This run uses the IHP SG13G2 PDK with a modified .lib file. The gates' delay, capacitance and power values were changed, so the results differ from those of the original IHP SG13G2. The other PDK files (.lef, .gds, wire RC) are unchanged.

## src/rtl/reg_cmd_host.sv

```systemverilog
// Command initiator for the register file: buffers commands in a FIFO, issues each as a
// one-cycle reg_ena pulse and returns OUT results on a valid/ready response port.
module reg_cmd_host #(
    parameter int DEPTH = 4,
    parameter int PTR_W = 2
) (
    input  logic       clock,
    input  logic       reset,
    input  logic       cmd_valid,
    output logic       cmd_ready,
    input  logic [2:0] cmd_op,
    input  logic [7:0] cmd_data,
    output logic       reg_ena,
    output logic [2:0] reg_opcode,
    output logic [7:0] reg_data,
    input  logic [7:0] reg_rdata,
    output logic       rsp_valid,
    input  logic       rsp_ready,
    output logic [7:0] rsp_data,
    output logic       rsp_src,
    output logic       busy
);
    typedef enum logic [1:0] {IDLE, ISSUED, CAPTURE, RESP} state_t;

    localparam logic [PTR_W:0] FULL_CNT = (PTR_W + 1)'(DEPTH);

    state_t           state, state_nxt;
    logic [10:0]      mem [DEPTH];
    logic [PTR_W-1:0] wptr, rptr;
    logic [PTR_W:0]   count;
    logic             full, empty, push, pop;
    logic [10:0]      head;

    logic             ena_nxt;
    logic [2:0]       op_nxt;
    logic [7:0]       data_nxt;
    logic             rsp_valid_nxt;
    logic [7:0]       rsp_data_nxt;
    logic             rsp_src_nxt;

    assign full      = (count == FULL_CNT);
    assign empty     = (count == '0);
    assign cmd_ready = !full;
    assign push      = cmd_valid && !full;
    assign head      = mem[rptr];
    assign busy      = (state != IDLE) || !empty;

    // Command FIFO: storage is data only, pointers and count are control
    always_ff @(posedge clock) begin
        if (push) mem[wptr] <= {cmd_op, cmd_data};
    end

    always_ff @(posedge clock or posedge reset) begin
        if (reset) begin
            wptr  <= '0;
            rptr  <= '0;
            count <= '0;
        end else begin
            if (push) wptr <= wptr + 1'b1;
            if (pop)  rptr <= rptr + 1'b1;
            case ({push, pop})
                2'b10:   count <= count + 1'b1;
                2'b01:   count <= count - 1'b1;
                default: count <= count;
            endcase
        end
    end

    // Issue / capture sequencing
    always_comb begin
        state_nxt     = state;
        pop           = 1'b0;
        ena_nxt       = 1'b0;
        op_nxt        = reg_opcode;
        data_nxt      = reg_data;
        rsp_valid_nxt = rsp_valid;
        rsp_data_nxt  = rsp_data;
        rsp_src_nxt   = rsp_src;
        case (state)
            IDLE: begin
                if (!empty) begin
                    pop      = 1'b1;
                    ena_nxt  = 1'b1;
                    op_nxt   = head[10:8];
                    data_nxt = head[7:0];
                    // Only OUT opcodes (10x) wait for a result; others stream back-to-back
                    if (head[10:9] == 2'b10) state_nxt = ISSUED;
                end
            end
            ISSUED: state_nxt = CAPTURE;
            CAPTURE: begin
                rsp_valid_nxt = 1'b1;
                rsp_data_nxt  = reg_rdata;
                rsp_src_nxt   = reg_opcode[0];
                state_nxt     = RESP;
            end
            RESP: begin
                if (rsp_ready) begin
                    rsp_valid_nxt = 1'b0;
                    state_nxt     = IDLE;
                end
            end
            default: state_nxt = IDLE;
        endcase
    end

    // Registered outputs
    always_ff @(posedge clock or posedge reset) begin
        if (reset) begin
            state      <= IDLE;
            reg_ena    <= 1'b0;
            reg_opcode <= 3'b000;
            reg_data   <= 8'h00;
            rsp_valid  <= 1'b0;
            rsp_data   <= 8'h00;
            rsp_src    <= 1'b0;
        end else begin
            state      <= state_nxt;
            reg_ena    <= ena_nxt;
            reg_opcode <= op_nxt;
            reg_data   <= data_nxt;
            rsp_valid  <= rsp_valid_nxt;
            rsp_data   <= rsp_data_nxt;
            rsp_src    <= rsp_src_nxt;
        end
    end
endmodule
```

## config.mk

```make
export PLATFORM = ihp-sg13g2
export DESIGN_NAME = reg_cmd_host
export DESIGN_NICKNAME = d
export VERILOG_FILES = /design/src/rtl/reg_cmd_host.sv
export SDC_FILE = /design/constraint.sdc
export NUM_CORES = 1
export LEC_CHECK = 0
export ABC_AREA = 1
export BUFFER_PORTS_ARGS = -buffer_cell sg13g2_buf_2
export CORE_UTILIZATION = 51
export CTS_CLUSTER_SIZE = 4
export DETAILED_ROUTE_END_ITERATION = 8
export LIB_FILES = /design/modified/sg13g2_stdcell_typ_1p20V_25C.lib
export PLACE_DENSITY_LB_ADDON = 0.05
export SLEW_MARGIN = 40
export SYNTH_ARGS = -nofsm -noshare
export SYNTH_HDL_FRONTEND = slang
export SYNTH_SLANG_ARGS = --single-unit
```

## constraint.sdc

```tcl
create_clock -name clock -period 1.3 [get_ports clock]
set_input_delay 0.13 -clock clock [delete_from_list [all_inputs] [get_ports clock]]
set_output_delay 0.13 -clock clock [all_outputs]
set_load 0.03 [all_outputs]
```

## ihp-sg13g2_excerpts/config.mk

```make
# Some lines of ihp-sg13g2/config.mk
# The design's config.mk overrides what is set with ?=.
export DONT_USE_CELLS += \
sg13g2_lgcp_1 \
sg13g2_sighold \
sg13g2_slgcp_1 \
sg13g2_dfrbp_2
export MIN_ROUTING_LAYER    ?= Metal2
export MAX_ROUTING_LAYER    ?= Metal5
```

## ihp-sg13g2_excerpts/tech.lef

```lef
# Some lines of ihp-sg13g2/lef/sg13g2_tech.lef
LAYER Metal2
  TYPE ROUTING ;
  DIRECTION VERTICAL ;
  PITCH 0.48 ;
  WIDTH 0.20 ;
END Metal2
LAYER Metal3
  TYPE ROUTING ;
  DIRECTION HORIZONTAL ;
  PITCH 0.42 ;
  WIDTH 0.20 ;
END Metal3
LAYER Metal4
  TYPE ROUTING ;
  DIRECTION VERTICAL ;
  PITCH 0.48 ;
  WIDTH 0.20 ;
END Metal4
LAYER Metal5
  TYPE ROUTING ;
  DIRECTION HORIZONTAL ;
  PITCH 0.42 ;
  WIDTH 0.20 ;
END Metal5
# Some lines of ihp-sg13g2/lef/sg13g2_stdcell.lef
SITE CoreSite
  CLASS CORE ;
  SIZE 0.48 BY 3.78 ;
END CoreSite
```

## ihp-sg13g2_excerpts/setRC.tcl

```tcl
# Some lines of ihp-sg13g2/setRC.tcl
# Resistance in kohm and capacitance in pF, per um of wire. Final timing uses extracted values instead.
set_layer_rc -layer Metal2 -resistance 2.53519E-03 -capacitance 1.69121E-04
set_layer_rc -layer Metal3 -resistance 1.54329E-03 -capacitance 1.82832E-04
set_layer_rc -layer Metal4 -resistance 6.31424E-04 -capacitance 1.66454E-04
set_layer_rc -layer Metal5 -resistance 6.84051E-04 -capacitance 8.57431E-05
set_wire_rc -signal -resistance 2.07259E-03 -capacitance 1.73072E-04
set_wire_rc -clock -resistance 2.48603E-03 -capacitance 1.44812E-04
```

## ihp-sg13g2_excerpts/modified/cells.lib

```liberty
/* modified .lib: these are not the original PDK's values */
/* Excerpt of the modified library that the flow read. It holds, for a selection of cell families,
   the type with the most instances after synthesis of run 1. It also covers part of the worst setup
   path after layout of run 1. Delay tables are given for some arcs of that path, cut to the rows
   and columns near its slews and loads. The other tables are samples, cut to their first index
   points. Everything else is left out. */
/* /design/modified/sg13g2_stdcell_typ_1p20V_25C.lib (modified) */
library (sg13g2_stdcell_typ_1p20V_25C) {
  delay_model : table_lookup;
  capacitive_load_unit (1,pf);
  leakage_power_unit : "1pW";
  time_unit : "1ns";
  voltage_unit : "1V";
  input_threshold_pct_fall : 50;
  input_threshold_pct_rise : 50;
  nom_voltage : 1.2;
  output_threshold_pct_fall : 50;
  output_threshold_pct_rise : 50;
  slew_lower_threshold_pct_fall : 20;
  slew_lower_threshold_pct_rise : 20;
  slew_upper_threshold_pct_fall : 80;
  slew_upper_threshold_pct_rise : 80;
  power_lut_template (POWER_7x7ds1) {
    variable_1 : input_transition_time;
    variable_2 : total_output_net_capacitance;
  }
  lu_table_template (TIMING_DELAY_7x7ds1) {
    variable_1 : input_net_transition;
    variable_2 : total_output_net_capacitance;
  }
  power_lut_template (passive_POWER_7x1ds1) {
    variable_1 : input_transition_time;
  }
  cell (sg13g2_a21o_1) {
    area : 12.7008;
    cell_leakage_power : 175.709;
    pin (X) {
      direction : "output";
      function : "((A1*A2)+B1)";
      max_capacitance : 0.3;
      timing () {
        related_pin : "A1";
        timing_sense : positive_unate;
        timing_type : combinational;
        cell_rise (TIMING_DELAY_7x7ds1) {
          index_1 ("0.0186, 0.0966, 0.174");
          index_2 ("0.001, 0.0234, 0.039");
          values ( \
            "0.149422, 0.280201, 0.361625", \
            "0.21579, 0.346799, 0.428184", \
            "0.262824, 0.395911, 0.477359" \
          );
        }
      }
    }
    pin (A1) {
      direction : "input";
      capacitance : 0.0025817;
    }
    pin (A2) {
      direction : "input";
      capacitance : 0.00266697;
    }
    pin (B1) {
      direction : "input";
      capacitance : 0.00250005;
    }
  }
  cell (sg13g2_buf_2) {
    area : 9.072;
    pin (X) {
      direction : "output";
      function : "A";
      max_capacitance : 0.6;
      timing () {
        related_pin : "A";
        timing_sense : positive_unate;
        timing_type : combinational;
        cell_fall (TIMING_DELAY_7x7ds1) {
          index_1 ("0.0966, 0.174, 0.3294");
          index_2 ("0.001, 0.0468");
          values ( \
            "0.13042, 0.2146", \
            "0.162384, 0.249115", \
            "0.207478, 0.300585" \
          );
        }
      }
    }
    pin (A) {
      direction : "input";
      capacitance : 0.00285499;
    }
  }
  cell (sg13g2_buf_8) {
    area : 23.5872;
    cell_leakage_power : 879.716;
    pin (X) {
      direction : "output";
      function : "A";
      max_capacitance : 2.4;
    }
    pin (A) {
      direction : "input";
      capacitance : 0.0093367;
    }
  }
  cell (sg13g2_dfrbpq_1) {
    area : 48.9888;
    cell_leakage_power : 832.141;
    pin (Q) {
      direction : "output";
      function : "IQ";
      max_capacitance : 0.3;
    }
    pin (CLK) {
      direction : "input";
      capacitance : 0.00254811;
      internal_power () {
        rise_power (passive_POWER_7x1ds1) {
          index_1 ("0.0186, 0.0966");
          values ( \
            "0.0115991, 0.0111935" \
          );
        }
      }
    }
    pin (D) {
      direction : "input";
      capacitance : 0.00130605;
    }
    pin (RESET_B) {
      direction : "input";
      capacitance : 0.00467973;
    }
    ff (IQ,IQN) {
      clear : "RESET_B'";
      clocked_on : "CLK";
      next_state : "D";
    }
  }
  cell (sg13g2_dfrbpq_2) {
    area : 50.8032;
    pin (Q) {
      direction : "output";
      function : "IQ";
      max_capacitance : 0.6;
      timing () {
        related_pin : "CLK";
        timing_sense : non_unate;
        timing_type : rising_edge;
        cell_rise (TIMING_DELAY_7x7ds1) {
          index_1 ("0.0186, 0.0966");
          index_2 ("0.001, 0.0468");
          values ( \
            "0.249544, 0.356475", \
            "0.305492, 0.41241" \
          );
        }
      }
    }
    pin (CLK) {
      direction : "input";
      capacitance : 0.00255674;
    }
    pin (D) {
      direction : "input";
      capacitance : 0.00130942;
    }
    pin (RESET_B) {
      direction : "input";
      capacitance : 0.00472026;
    }
    ff (IQ,IQN) {
      clear : "RESET_B'";
      clocked_on : "CLK";
      next_state : "D";
    }
  }
  cell (sg13g2_inv_1) {
    area : 5.4432;
    cell_leakage_power : 134.827;
    pin (Y) {
      direction : "output";
      function : "!(A)";
      max_capacitance : 0.3;
    }
    pin (A) {
      direction : "input";
      capacitance : 0.00335492;
    }
  }
  cell (sg13g2_inv_2) {
    area : 7.2576;
    pin (Y) {
      direction : "output";
      function : "!(A)";
      max_capacitance : 0.6;
      timing () {
        related_pin : "A";
        timing_sense : negative_unate;
        timing_type : combinational;
        cell_fall (TIMING_DELAY_7x7ds1) {
          index_1 ("0.0186, 0.0966, 0.174");
          index_2 ("0.001, 0.0468");
          values ( \
            "0.0223206, 0.0924503", \
            "0.0441413, 0.151251", \
            "0.0554212, 0.195035" \
          );
        }
      }
    }
    pin (A) {
      direction : "input";
      capacitance : 0.00663961;
    }
  }
  cell (sg13g2_inv_4) {
    area : 10.8864;
    pin (Y) {
      direction : "output";
      function : "!(A)";
      max_capacitance : 1.2;
      timing () {
        related_pin : "A";
        timing_sense : negative_unate;
        timing_type : combinational;
        cell_rise (TIMING_DELAY_7x7ds1) {
          index_1 ("0.0186, 0.0966, 0.174");
          index_2 ("0.001, 0.0936");
          values ( \
            "0.0215559, 0.108888", \
            "0.0400751, 0.163603", \
            "0.0489825, 0.206839" \
          );
        }
      }
    }
    pin (A) {
      direction : "input";
      capacitance : 0.0131287;
    }
  }
  cell (sg13g2_mux2_1) {
    area : 18.144;
    cell_leakage_power : 275.9;
    pin (X) {
      direction : "output";
      function : "(!S*A0)+(S*A1)";
      max_capacitance : 0.3;
      timing () {
        related_pin : "A0";
        timing_sense : positive_unate;
        timing_type : combinational;
        cell_rise (TIMING_DELAY_7x7ds1) {
          index_1 ("0.0186, 0.0966, 0.174");
          index_2 ("0.001, 0.0234");
          values ( \
            "0.1112, 0.2106", \
            "0.161187, 0.261055", \
            "0.195202, 0.296327" \
          );
        }
      }
    }
    pin (A0) {
      direction : "input";
      capacitance : 0.00305861;
    }
    pin (A1) {
      direction : "input";
      capacitance : 0.00317307;
    }
    pin (S) {
      direction : "input";
      capacitance : 0.00555534;
    }
  }
  cell (sg13g2_nand2_1) {
    area : 7.2576;
    cell_leakage_power : 112.119;
    pin (Y) {
      direction : "output";
      function : "!(A*B)";
      max_capacitance : 0.3;
      internal_power () {
        related_pin : "B";
        rise_power (POWER_7x7ds1) {
          index_1 ("0.0186, 0.0966");
          index_2 ("0.001, 0.0234, 0.039");
          values ( \
            "0.00147698, 0.00158869, 0.00157", \
            "0.00136147, 0.00148561, 0.00148955" \
          );
        }
      }
    }
    pin (A) {
      direction : "input";
      capacitance : 0.00288593;
    }
    pin (B) {
      direction : "input";
      capacitance : 0.00297812;
    }
  }
  cell (sg13g2_nand3_1) {
    area : 9.072;
    pin (Y) {
      direction : "output";
      function : "!(A*B*C)";
      max_capacitance : 0.3;
      timing () {
        related_pin : "A";
        timing_sense : negative_unate;
        timing_type : combinational;
        cell_fall (TIMING_DELAY_7x7ds1) {
          index_1 ("0.0186, 0.0966");
          index_2 ("0.001, 0.0234");
          values ( \
            "0.0557906, 0.228909", \
            "0.0881642, 0.275693" \
          );
        }
      }
    }
    pin (A) {
      direction : "input";
      capacitance : 0.00287977;
    }
    pin (B) {
      direction : "input";
      capacitance : 0.00300949;
    }
    pin (C) {
      direction : "input";
      capacitance : 0.00297917;
    }
  }
  cell (sg13g2_nor2_1) {
    area : 7.2576;
    cell_leakage_power : 144.287;
    pin (Y) {
      direction : "output";
      function : "!(A+B)";
      max_capacitance : 0.3;
      timing () {
        related_pin : "A";
        timing_sense : negative_unate;
        timing_type : combinational;
        cell_rise (TIMING_DELAY_7x7ds1) {
          index_1 ("0.0186, 0.0966, 0.174");
          index_2 ("0.001, 0.0234, 0.039");
          values ( \
            "0.0767647, 0.316438, 0.480734", \
            "0.120067, 0.373393, 0.538241", \
            "0.143596, 0.423089, 0.59004" \
          );
        }
      }
    }
    pin (A) {
      direction : "input";
      capacitance : 0.00349678;
    }
    pin (B) {
      direction : "input";
      capacitance : 0.00335692;
    }
  }
  cell (sg13g2_o21ai_1) {
    area : 9.072;
    cell_leakage_power : 130.439;
    pin (Y) {
      direction : "output";
      function : "!((A1+A2)*B1)";
      max_capacitance : 0.3;
      timing () {
        related_pin : "A2";
        timing_sense : negative_unate;
        timing_type : combinational;
        cell_rise (TIMING_DELAY_7x7ds1) {
          index_1 ("0.0186, 0.0966, 0.174");
          index_2 ("0.001, 0.0234");
          values ( \
            "0.0660867, 0.244491", \
            "0.0993241, 0.284751", \
            "0.122652, 0.324078" \
          );
        }
      }
      internal_power () {
        related_pin : "B1";
        rise_power (POWER_7x7ds1) {
          index_1 ("0.0186, 0.0966, 0.174");
          index_2 ("0.001, 0.0234, 0.039");
          values ( \
            "0.00148448, 0.00193465, 0.00192797", \
            "0.00135005, 0.00172776, 0.00176192", \
            "0.00148002, 0.00160096, 0.00172048" \
          );
        }
      }
    }
    pin (A1) {
      direction : "input";
      capacitance : 0.00397843;
    }
    pin (A2) {
      direction : "input";
      capacitance : 0.00394191;
    }
    pin (B1) {
      direction : "input";
      capacitance : 0.00378736;
    }
  }
  cell (sg13g2_tiehi) {
    area : 7.2576;
    cell_leakage_power : 65.6147;
    pin (L_HI) {
      direction : "output";
      function : "1";
    }
  }
  cell (sg13g2_xnor2_1) {
    area : 14.5152;
    cell_leakage_power : 218.139;
    pin (Y) {
      direction : "output";
      function : "!(A^B)";
      max_capacitance : 0.3;
      timing () {
        related_pin : "A";
        timing_sense : non_unate;
        timing_type : combinational;
        cell_rise (TIMING_DELAY_7x7ds1) {
          index_1 ("0.0186, 0.0966, 0.174");
          index_2 ("0.001, 0.0234, 0.039");
          values ( \
            "0.0908415, 0.311313, 0.461499", \
            "0.136836, 0.365034, 0.515828", \
            "0.165409, 0.411433, 0.56353" \
          );
        }
      }
    }
    pin (A) {
      direction : "input";
      capacitance : 0.00567801;
    }
    pin (B) {
      direction : "input";
      capacitance : 0.00513919;
    }
  }
}
```

(results with the modified .lib)
== Cells and area after synthesis of run 1, for the excerpt's cell types ==
Instances and area
  o21ai_1: count 91, area 825.6 µm²
  dfrbpq_1: count 75, area 3674.2 µm²
  nand2_1: count 61, area 442.7 µm²
  inv_1: count 33, area 179.6 µm²
  mux2_1: count 18, area 326.6 µm²
  nor2_1: count 10, area 72.6 µm²
  buf_8: count 9, area 212.3 µm²
  nand3_1: count 8, area 72.6 µm²
  buf_2: count 7, area 63.5 µm²
  xnor2_1: count 4, area 58.1 µm²
  inv_2: count 3, area 21.8 µm²
  inv_4: count 2, area 21.8 µm²
  a21o_1: count 1, area 12.7 µm²
  tiehi: count 1, area 7.3 µm²
  types not in the excerpt (6): count 19, area 205.0 µm²
  total: count 342, area 6196.2 µm²

== Worst setup path after layout of run 1, arc by arc ==
With extracted wires. A load is pins plus wire; the timer also models wire resistance, so a delay can differ from the table's value at that load.
Start of the path
  path type: reg-to-reg
  launch clock arrival: 0.4870 ns
Arcs
  dfrbpq_2: arc CLK to Q, edge in and out rise to rise, input wire delay 0.0000 ns, slew at the input 0.0490 ns, output load 0.0115 pF, arc delay 0.2958 ns, arrival at the output 0.7828 ns
  inv_2: arc A to Y, edge in and out rise to fall, input wire delay 0.0001 ns, slew at the input 0.0556 ns, output load 0.0119 pF, arc delay 0.0535 ns, arrival at the output 0.8364 ns
  buf_1: arc A to X, edge in and out fall to fall, input wire delay 0.0001 ns, slew at the input 0.0381 ns, output load 0.0054 pF, arc delay 0.0963 ns, arrival at the output 0.9328 ns
  nand3_1: arc B to Y, edge in and out fall to rise, input wire delay 0.0001 ns, slew at the input 0.0360 ns, output load 0.0174 pF, arc delay 0.1077 ns, arrival at the output 1.0406 ns
  nand2_2: arc A to Y, edge in and out rise to fall, input wire delay 0.0002 ns, slew at the input 0.1157 ns, output load 0.0177 pF, arc delay 0.1243 ns, arrival at the output 1.1651 ns
  inv_4: arc A to Y, edge in and out fall to rise, input wire delay 0.0002 ns, slew at the input 0.0975 ns, output load 0.0180 pF, arc delay 0.0628 ns, arrival at the output 1.2281 ns
  nand3_1: arc A to Y, edge in and out rise to fall, input wire delay 0.0002 ns, slew at the input 0.0491 ns, output load 0.0159 pF, arc delay 0.1871 ns, arrival at the output 1.4154 ns
  buf_2: arc A to X, edge in and out fall to fall, input wire delay 0.0002 ns, slew at the input 0.1985 ns, output load 0.0359 pF, arc delay 0.2359 ns, arrival at the output 1.6514 ns
  buf_8: arc A to X, edge in and out fall to fall, input wire delay 0.0006 ns, slew at the input 0.0951 ns, output load 0.0358 pF, arc delay 0.1498 ns, arrival at the output 1.8019 ns
  o21ai_1: arc A2 to Y, edge in and out fall to rise, input wire delay 0.0007 ns, slew at the input 0.0408 ns, output load 0.0037 pF, arc delay 0.0972 ns, arrival at the output 1.8998 ns
End of the path
  arrival time: 1.8998 ns
  data required time: 1.5912 ns
  path slack: -0.3086 ns

(results with the modified .lib)
==> impl_results.md, run 1 <==
- Die Span Y: about 150 um
- Worst-Skew Late Latency: 0.49 ns
- Wl on Metal2: between 6000 and 7000 um
- Max-fanout violation count: 1
- Library cells used by synthesis: 20
- Worst hold start: cmd_valid
- Worst vdd ir: 20.5 mV
- Critical Path Fanout Max: 6
- Hold Crit Class: in2reg
- Sequential area share after synthesis: ~59%
- Minimum clock period: roughly 1.6 ns
- Initial antenna violation count: 0
- Hold WS: between 0.1 and 0.15 ns
- Dpl cell area: between 7000 and 8000 um2
- WL final: 11300 um
- Kind of critical path: reg2reg
- Failing checks: fanout limit, setup timing
- Clk pin slew, worst setup/hold paths: roughly 0.05 ns
- Mapped Area: a little over 6000 um2
- Die area: 21100 um2
- Clock Sink Count: 75
- Routability cong.: roughly 0.47
- Setup TNS: -12.03 ns
- R2r endpoint: mem[3][7]
- H-tree depth: 4
- Residual DRC: 0
- Post-synthesis cell count: 342
- Max Slew Vio Count: 0
- Crit end category: flip-flop
- Worst Tran Pin Value: around 0.28 ns
- Post-Place Worst Slack: -0.107 ns
- Remaining antenna violation count: 0
- Core Area: approximately 12000 um2
- Pwr Density: between 1000 and 1500 nW/um2
- Cell row count: 28
- Metal4 routed WL: 193 um
- Flops & latches, synth: between 70 and 80
- # fillers: ~480
- Status: complete, but fails checks
- RR Startpoint: count[1]
- Drt first pass iters: 4
- Fin area: around 8700 um2
- IO Pins: between 40 and 50
- Reg2reg setup slack: -0.31 ns
- Metal3 WL post-DR: between 4000 and 5000 um
- Register-to-Register Path Depth: 9
- Synth Warn #: 1
- Starting Density: between 50% and 60%
- CP required: approximately 1.6 ns
- Endpoints failing setup: 59
- Vias per cell: between 5 and 6
- Share of layout cells above drive strength 1: between 30% and 40%
- WP data arrival: about 1.9 ns
- Slew HR: between 80% and 90%
- Final nets: about 550
- Final hold viol count: 0
- Uppermost routed layer: Metal4
- Clock skew: ~0.0060 ns
- FMAX: ~620 MHz
- Chip Width: around 150 um
- Final Power: ~10000 uW
- HPWL Detailed: about 8000 um
- Final worst setup slack: -0.309 ns
- Clock Tree Buf Depth: 2
- Mean area per synthesized cell: roughly 18 um2
- PortBufs: 46
- Initial DRC count: around 130
- Routed via count: between 2000 and 3000
- Overflow left after global routing: 0
- Num CTS Buffers: 17
- Tap Cells: 0
- Syn-to-layout area delta: 41.0%
- Max Cap Viol: 0
- Leakage power total: ~0.33 uW
- Hold endpoint: wptr[0]
- Final worst-path cycle share: 124%
- TritonCTS clock tree: done
- Crit start category: flip-flop
- Antenna Cells: 0
- First-pass GRT wire length: around 18000 um
- Root Buffer: buf_4
- Largest net degree at the start of global routing: 17
- Drt wl/cell: between 20 and 25 um
- Vias in the first global route: 2904
- Hold depth: 4
- RSZ-0062 raised after global routing: yes
- GRT Util Overall: around 7.4%
==> worst max-delay path, stage by stage (launching register included) <==
cell and delay [ns]:
dfrbpq_2 0.30, inv_2 0.05, buf_1 0.10, nand3_1 0.11, nand2_2 0.12, inv_4 0.06, nand3_1 0.19, buf_2 0.24
buf_8 0.15, o21ai_1 0.10
==> synthesized netlist by cell type <==
master	count	share of area [%]
nand2b_1	5	0.73
inv_1	33	2.9
nand3_1	8	1.2
inv_2	3	0.35
o21ai_1	91	13
nand2_1	61	7.1
nor2_1	10	1.2
tiehi	1	0.12
buf_4	1	0.23
a21o_1	1	0.20
xnor2_1	4	0.94
buf_8	9	3.4
buf_1	4	0.47
dfrbpq_1	75	59
mux2_2	2	0.64
nor2_2	1	0.18
inv_4	2	0.35
mux2_1	18	5.3
buf_2	7	1.0
nand2_2	6	1.1
==> worst max-delay path by stage <==
stage,startpoint,to,slack (ns),cells past startpoint
finish,count[1],mem[3][7],-0.31,9
detailed placement,count[1],mem[2][7],-0.11,9
global route,count[1],mem[3][9],-0.42,10
global placement,count[1],mem[2][7],-0.09,9
floorplan,count[1],mem[1][10],-0.28,9
CTS,count[0],busy,-0.22,5
==> registers in the layout (all words and copies together) (netlist names) <==
register / cells
rptr: 2
reg_ena: 1
state: 2
wptr: 2
count: 3
rsp_valid: 1
reg_data: 8
rsp_src: 1
reg_opcode: 3
mem: 44
rsp_data: 8
==> repair_timing <==
| action | CTS | global route |
|---|---|---|
| hold buffers | 20 | 0 |
| pin swaps | 4 | 8 |
| gates cloned | 0 | 0 |
| setup endpoints to repair | 58 | 64 |
| hold endpoints to repair | 45 | 0 |
| setup buffers | 16 | 12 |
| gates resized for setup | 43 | 43 |
==> per-stage QoR <==
stage / util [%] / instances
floorplan: - / 385
CTS: 72.0 / 520
global placement: 62.1 / 462
global route: 75.1 / 529
finish: 75.1 / 529
detailed placement: 62.1 / 462
==> where the power goes <==
part	total (uW)	switching [uW]	internal [uW]
sequential	5330	471	4860
combinational	3480	1870	1610
clock	1510	595	916
==> cell families after synthesis <==
group | after synthesis | share of synthesized area [%]
other | 1 | 0.117
buffers and inverters | 59 | 8.76
and+or+nand+nor | 91 | 11.4
DFF | 75 | 59.3
muxes | 20 | 5.92
AOI/OAI and AO/OA | 92 | 13.5
xor gates and xnor gates | 4 | 0.937
==> placed cells by master, fill, tap and decap left out, drive strengths merged <==
cell type,netlist,final
nor2,11,11
a21o,1,1
nand2b,5,5
tiehi,1,44
xnor2,4,4
o21ai,91,91
nand3,8,8
dlygate4sd3,0,20
inv,38,38
buf,21,145
nand2,67,67
mux2,20,20
dfrbpq,75,75
==> metal layers <==
| metal | global-route usage (%) | up-vias |
|---|---|---|
| Metal3 | 11.6 | 44 |
| Metal4 | 0 | 0 |
| Metal1 | - | 1495 |
| Metal2 | 18.9 | 1204 |
| Metal5 | 0 | - |
==> area by class of cell <==
class                   instances  area (um2)  area share (%)
flip-flops and latches         75        3690            42.2
multi-input cells             207        2130            24.4
repair buffers                143        1940            22.2
clock buffers                  22         437            5.00
tie cells                      44         319            3.65
inverters                      38         229            2.62
Power figures use the tool's default switching activity.
==> run 2, diff against run 1 <==
--- a/config.mk
+++ b/config.mk
@@ -13,4 +13,5 @@
 export LIB_FILES = /design/modified/sg13g2_stdcell_typ_1p20V_25C.lib
 export PLACE_DENSITY_LB_ADDON = 0.05
+export SETUP_SLACK_MARGIN = 0.05
 export SLEW_MARGIN = 40
 export SYNTH_ARGS = -nofsm -noshare
==> constraint.sdc (replaced) <==
create_clock -name clock -period 1.3 [get_ports clock]
set_input_delay 0.195 -clock clock [delete_from_list [all_inputs] [get_ports clock]]
set_output_delay 0.195 -clock clock [all_outputs]
set_load 0.03 [all_outputs]
(results with the modified .lib)
==> impl_results.md, run 2 (synthesis gave the netlist of run 1 again) <==
- Core Area: 11600 um2 (unchanged)
- Root Buffer: buf_4
- Kind of critical path: reg2out
- Chip Width: 145 um (unchanged)
- Setup TNS: -10.31 ns (+1.71 ns)
- Final worst setup slack: -0.263 ns (+0.0453 ns)
- Hold Crit Class: in2reg
- Final core occ: 74.9% (-0.17 points)
- Critical Path, Cell by Cell: inv_4, nand3_1, buf_1, nand2b_1, buf_8
- Critical Path Fanout Max: 3 (-3)
- FMAX: 640 MHz (+2.9%)
- Drt wl/cell: 22.3 um (+4.4%)
- Worst-Skew Late Latency: 0.48 ns (about the same)
- Worst Tran Pin Value: 0.307 ns (+0.0287 ns)
- Slowest stage delay, CP: 0.30 ns (about the same)
- Buf/Inv on CP: 3 (-2)
- IO Pins: 47 (unchanged)
- Die Span Y: 145 um (unchanged)
- Combinational Power Share: 34.6% (+0.9 points)
- GRT Util Overall: 7.55% (+0.14 points)
- Die area: 21100 um2 (unchanged)
- Initial antenna violation count: 0 (unchanged)
- Worst vdd ir: 10.7 mV (-48%)
- Crit start category: flip-flop
- Num CTS Buffers: 17 (unchanged)
- Overflow left after global routing: 0 (unchanged)
- Crit end category: output port
- Metal3 WL post-DR: 4690 um (-3.1%)
- HPWL Detailed: 8110 um (+1.3%)
- Tap Cells: 0 (unchanged)
- Max Cap Viol: 0 (unchanged)
- Failing checks: fanout limit, setup timing
- Starting Density: 53.3% (unchanged)
- Status: complete, but fails checks
- Cell row count: 28 (unchanged)
- Clock skew: 0.00559 ns (-0.000376 ns)
- Max FFs per register: 44 (unchanged)
- WL final: 11600 um (+2.4%)
- Clock Tree Buf Depth: 2 (unchanged)
- Power Internal: 7480 uW (+1.2%)
- Drt first pass iters: 4 (unchanged)
- Slew HR: 87.8% (-1.1 points)
- Psw: 2990 uW (+1.6%)
- Sequential power share: 51.0% (-0.6 points)
- Sw Ratio: 28.5% (+0.066 points)
- CP required: 1.11 ns (-0.48 ns)
- H-tree depth: 4 (unchanged)
- Antenna Cells: 0 (unchanged)
- TritonCTS clock tree: done
- Largest registers: mem (44), reg_data (8), rsp_data (8)
- Final Power: 10500 uW (+1.3%)
- Pwr Density: 1200 nW/um2 (+1.6%)
- Crit path max-delay family: buffers and inverters
- Metal4 routed WL: 322 um (+67%)
- Hold depth: 3 (-1)
- Most frequent cells in the layout: o21ai_1, dfrbpq_1, buf_2
- Slowest cell on crit path: dfrbpq_2
- Residual DRC: 0 (unchanged)
- Commonest non-fill, non-tap cell in the layout: o21ai_1
- Initial DRC count: 144 (+9.1%)
- Fin area: 8720 um2 (-0.23%)
- Max Slew Vio Count: 0 (unchanged)
- Routability cong.: 0.485 (+2.3%)
- Uppermost routed layer: Metal4
- Dpl cell area: 7440 um2 (+3.0%)
- First-pass GRT wire length: 18100 um (+2.2%)
- Final nets: 539 (-1.8%)
- Largest net degree at the start of global routing: 17 (unchanged)
- RSZ-0062 raised after global routing: yes
- Final hold viol count: 0 (unchanged)
- Register-to-Register Path Depth: 8 (-1)
- Minimum clock period: 1.56 ns (-0.0453 ns)
- Clock power frac: 14.4% (-0.2 points)
- Vias in the first global route: 2918 (+0.48%)
- Share of layout cells above drive strength 1: 34.1% (-0.11 points)
- Vias per cell: 5.39 (+4.0%)
- Final worst-path cycle share: 120% (-3.5 points)
- Leakage power total: 0.330 uW (about the same)
- Clock Sink Count: 75 (unchanged)
- Routed via count: 2800 (+2.1%)
- Biggest register: mem
- Worst path depth: 5 (-4)
- WP data arrival: 1.37 ns (-0.53 ns)
- Clk pin slew, worst setup/hold paths: 0.05 ns (about the same)
- PortBufs: 46 (unchanged)
- Wl on Metal2: 6550 um (+4.7%)
- Max-fanout violation count: 1 (unchanged)
- Remaining antenna violation count: 0 (unchanged)
- Endpoints failing setup: 62 (+5.1%)
- Syn-to-layout area delta: 40.7%
==> run 2: cell types whose count changed in the layout (fill, tap and decap cells not counted), moves of 2 or more <==
cell	change
dlygate4sd3_1	-12
buf_2	-7
buf_8	+5
nand2_1	+5
nand2_2	-5
buf_16	+3
buf_1	+2
==> run 2: area by class of cell <==
class,instances,area [um2]
timing repair buffer,133,1930
multi-input combinational,207,2110
fill,489,2920
sequential,75,3690
inverter,38,234
clock buffer,22,437
tie,44,319
==> run 2: metrics by stage <==
step,hold slack (ns),cells,setup slack [ns]
2_1_floorplan,0.390,385,-0.283
5_1_grt,0.0164,519,-0.376
3_5_place_dp,0.414,468,-0.112
3_3_place_gp,0.406,468,-0.0558
6_report,0.0442,519,-0.263
4_1_cts,0.0272,513,-0.259
==> run 2: worst paths after layout <==
kind	startpoint	to	slack, ns
worst max-delay path	count[1]	busy	-0.26
worst min-delay path	cmd_data[2]	mem[1][2]	0.04
worst max register to register	count[2]	mem[1][5]	-0.25
worst min register to register	reg_opcode[1]	reg_opcode[1]	0.43
max in group asynchronous	reset	rptr[1]	0.64
min in group asynchronous	reset	rsp_data[4]	0.23
==> run 2: timing repair <==
action,in CTS,in global routing
resized for setup,51,22
endpoints found under the hold margin,8,0
pin swaps,9,3
endpoints found under the setup margin,69,65
hold buffers,8,0
setup buffers,15,9
==> run 2: per-layer routing <==
layer   global-route usage, %  vias up
Metal5                      0        -
Metal4                  0.262        0
Metal3                   11.4       54
Metal2                   19.6     1254
Metal1                      -     1492
==> run 2: worst register-to-register path: stages, from the launching register on <==
cell      delay [ns]
dfrbpq_2        0.29
buf_2           0.11
nand3_1         0.09
nand2_2         0.15
inv_4           0.07
nand3_1         0.22
buf_4           0.22
buf_16          0.13
o21ai_1         0.09
==> run 2: power groups by stage <==
| stage | Combinational [uW] | Sequential (uW) | Clock [uW] |
|---|---|---|---|
| after detailed placement | 2980 | 5330 | 0 |
| final | 3620 | 5340 | 1510 |
| after floorplan | 1720 | 5510 | 0 |
| after global routing | 3960 | 5430 | 1630 |
| after global placement | 2890 | 5310 | 0 |
| after CTS | 3410 | 5330 | 1530 |
==> run 3, diff against run 2 <==
- CORE_MARGIN: unset -> 20
(results with the modified .lib)
==> impl_results.md, run 3 (synthesis gave the netlist of run 1 again) <==
- Critical Path Fanout Max: 8 (+5)
- Most frequent cells in the layout: o21ai_1, dfrbpq_1, buf_2
- Commonest non-fill, non-tap cell in the layout: o21ai_1
- RSZ-0062 raised after global routing: yes
- WL final: 11600 um (+0.26%)
- First-pass GRT wire length: 17600 um (-2.5%)
- Final nets: 543 (+0.74%)
- Residual DRC: 0 (unchanged)
- Fin area: 8660 um2 (-0.69%)
- Final worst setup slack: -0.343 ns (-0.0799 ns)
- Critical Path Source: count[0]
- Routed via count: 2759 (-1.5%)
- Initial antenna violation count: 0 (unchanged)
- Antenna Cells: 0 (unchanged)
- Die Span Y: 150 um (+3.4%)
- Status: complete, but fails checks
- GRT Util Overall: 7.13% (-0.42 points)
- Die area: 22600 um2 (+7.0%)
- Root Buffer: buf_4
- CP endpoint: mem[1][2]
- Num CTS Buffers: 17 (unchanged)
- Leakage power total: 0.327 uW (-0.73%)
- Initial DRC count: 115 (-20%)
- Dpl cell area: 7390 um2 (-0.66%)
- Placed instance count: 469 (+0.21%)
- Clk pin slew, worst setup/hold paths: 0.05 ns (about the same)
- Hold Crit Class: in2reg
- Routability cong.: 0.489 (+0.64%)
- Final core occ: 74.4% (-0.51 points)
- H-tree depth: 4 (unchanged)
- Clock skew: 0.00307 ns (-0.00252 ns)
- Endpoints failing setup: 66 (+6.5%)
- R2r endpoint: mem[1][2]
- Max FFs per register: 44 (unchanged)
- # fillers: 511 (+4.5%)
- Failing checks: fanout limit, setup timing
- Starting Density: 53.3% (unchanged)
- Register Area: 3690 um2 (about the same)
- Overflow left after global routing: 0 (unchanged)
- Max Cap Viol: 0 (unchanged)
- Drt first pass iters: 4 (unchanged)
- Biggest register: mem
- Clock Sink Count: 75 (unchanged)
- Largest net degree at the start of global routing: 17 (unchanged)
- Chip Width: 150 um (+3.4%)
- Largest registers: mem (44), reg_data (8), rsp_data (8)
- Register-to-Register Path Depth: 10 (+2)
- CP required: 1.59 ns (+0.48 ns)
- Vias in the first global route: 2759 (-5.4%)
- IO Pins: 47 (unchanged)
- TritonCTS clock tree: done
- Slowest stage delay, CP: 0.30 ns (about the same)
- Final worst-path cycle share: 126% (+6.1 points)
- Pwr Density: 1200 nW/um2 (+0.19%)
- Worst Tran Pin Value: 0.278 ns (-0.0285 ns)
- WP data arrival: 1.93 ns (+0.56 ns)
- Reg2reg setup slack: -0.34 ns (-0.09 ns)
- Cell row count: 28 (unchanged)
- Crit start category: flip-flop
- Worst-Skew Late Latency: 0.49 ns (about the same)
- Core Area: 11600 um2 (unchanged)
- RR Startpoint: count[0]
- Worst vdd ir: 12.1 mV (+13%)
- Syn-to-layout area delta: 39.7%
- FMAX: 609 MHz (-4.9%)
- Critical Path, Cell by Cell: inv_2, buf_1, nand3_1, buf_1, nand2_2, inv_4, nand3_1, buf_2, buf_8, o21ai_1
- Slowest cell on crit path: dfrbpq_2
- Tap Cells: 0 (unchanged)
- Minimum clock period: 1.64 ns (+0.0799 ns)
- Multi-input logic area: 2100 um2 (-0.43%)
- Crit end category: flip-flop
- Remaining antenna violation count: 0 (unchanged)
- Slew HR: 88.9% (+1.1 points)
- HPWL Detailed: 7860 um (-3.0%)
- Share of layout cells above drive strength 1: 32.3% (-1.8 points)
- Kind of critical path: reg2reg
- Drt wl/cell: 22.2 um (-0.51%)
- Non-Filler Instances: 523 (+0.77%)
- Max Slew Vio Count: 0 (unchanged)
- Hold WS: 0.0392 ns (-0.00501 ns)
- Max-fanout violation count: 1 (unchanged)
- Vias per cell: 5.28 (-2.2%)
- PortBufs: 46 (unchanged)
- Final hold viol count: 0 (unchanged)
- Clock Tree Buf Depth: 2 (unchanged)
[run 3: changes by cell type in the layout (fill, tap and decap cells not counted), sizes merged]
cell	before	now
buf	147	151
[run 3: where the power goes]
part           internal [uW]  total (uW)  switching, uW
clock network            916        1520            603
registers               4860        5330            464
logic                   1650        3570           1920
total                   7430       10400           2990
[run 3: worst max-delay path, delay by kind of cell (launching register included)]
kind            cells  cell delay (ns)
compound gates      1             0.10
buf+inv             6             0.69
flops               1             0.30
simple gates        3             0.34
[run 3: how the worst min path moves through the flow]
stage / from / slack [ns] / cells after the start / endpoint
floorplan: reg_rdata[0] / 0.39 / 1 / rsp_data[0]
CTS: reg_rdata[6] / 0.00008 / 2 / rsp_data[6]
finish: cmd_data[5] / 0.04 / 3 / mem[0][5]
detailed placement: mem[0][4] / 0.41 / 2 / mem[0][4]
global placement: mem[2][9] / 0.41 / 2 / mem[2][9]
global route: cmd_data[7] / 0.01 / 3 / mem[3][7]
[run 3: layout make-up]
type	instances	share of cell area, %
clock buffer	22	5.05
inverter	38	2.70
multi-input combinational	207	24.2
sequential	75	42.6
tie	44	3.69
timing repair buffer	137	21.8
[run 3: timing repair]
action                     in CTS  in global routing
resized for setup              43                 25
hold endpoints to repair        7                  1
setup buffers                  10                 18
pin swaps                       6                  5
hold buffers                    7                  1
setup endpoints to repair      67                 75
[run 3: per-layer routing]
metal | part of all wire, % | up-vias | wire (um) | track usage [%]
Metal3 | 42 | 44 | 4830 | 10.6
Metal4 | 1.5 | 0 | 177 | 0
Metal2 | 57 | 1221 | 6580 | 18.9
Metal5 | 0 | - | 0 | 0
Metal1 | - | 1494 | - | -
[run 3: metrics by stage]
step / setup slack [ns] / total power [uW] / TNS, ns
2_1_floorplan: -0.283 / 7230 / -12.41
3_3_place_gp: -0.0471 / 8170 / -0.569
3_5_place_dp: -0.0871 / 8230 / -1.72
4_1_cts: -0.308 / 10100 / -10.99
5_1_grt: -0.470 / 10900 / -24.38
6_report: -0.343 / 10400 / -17.65
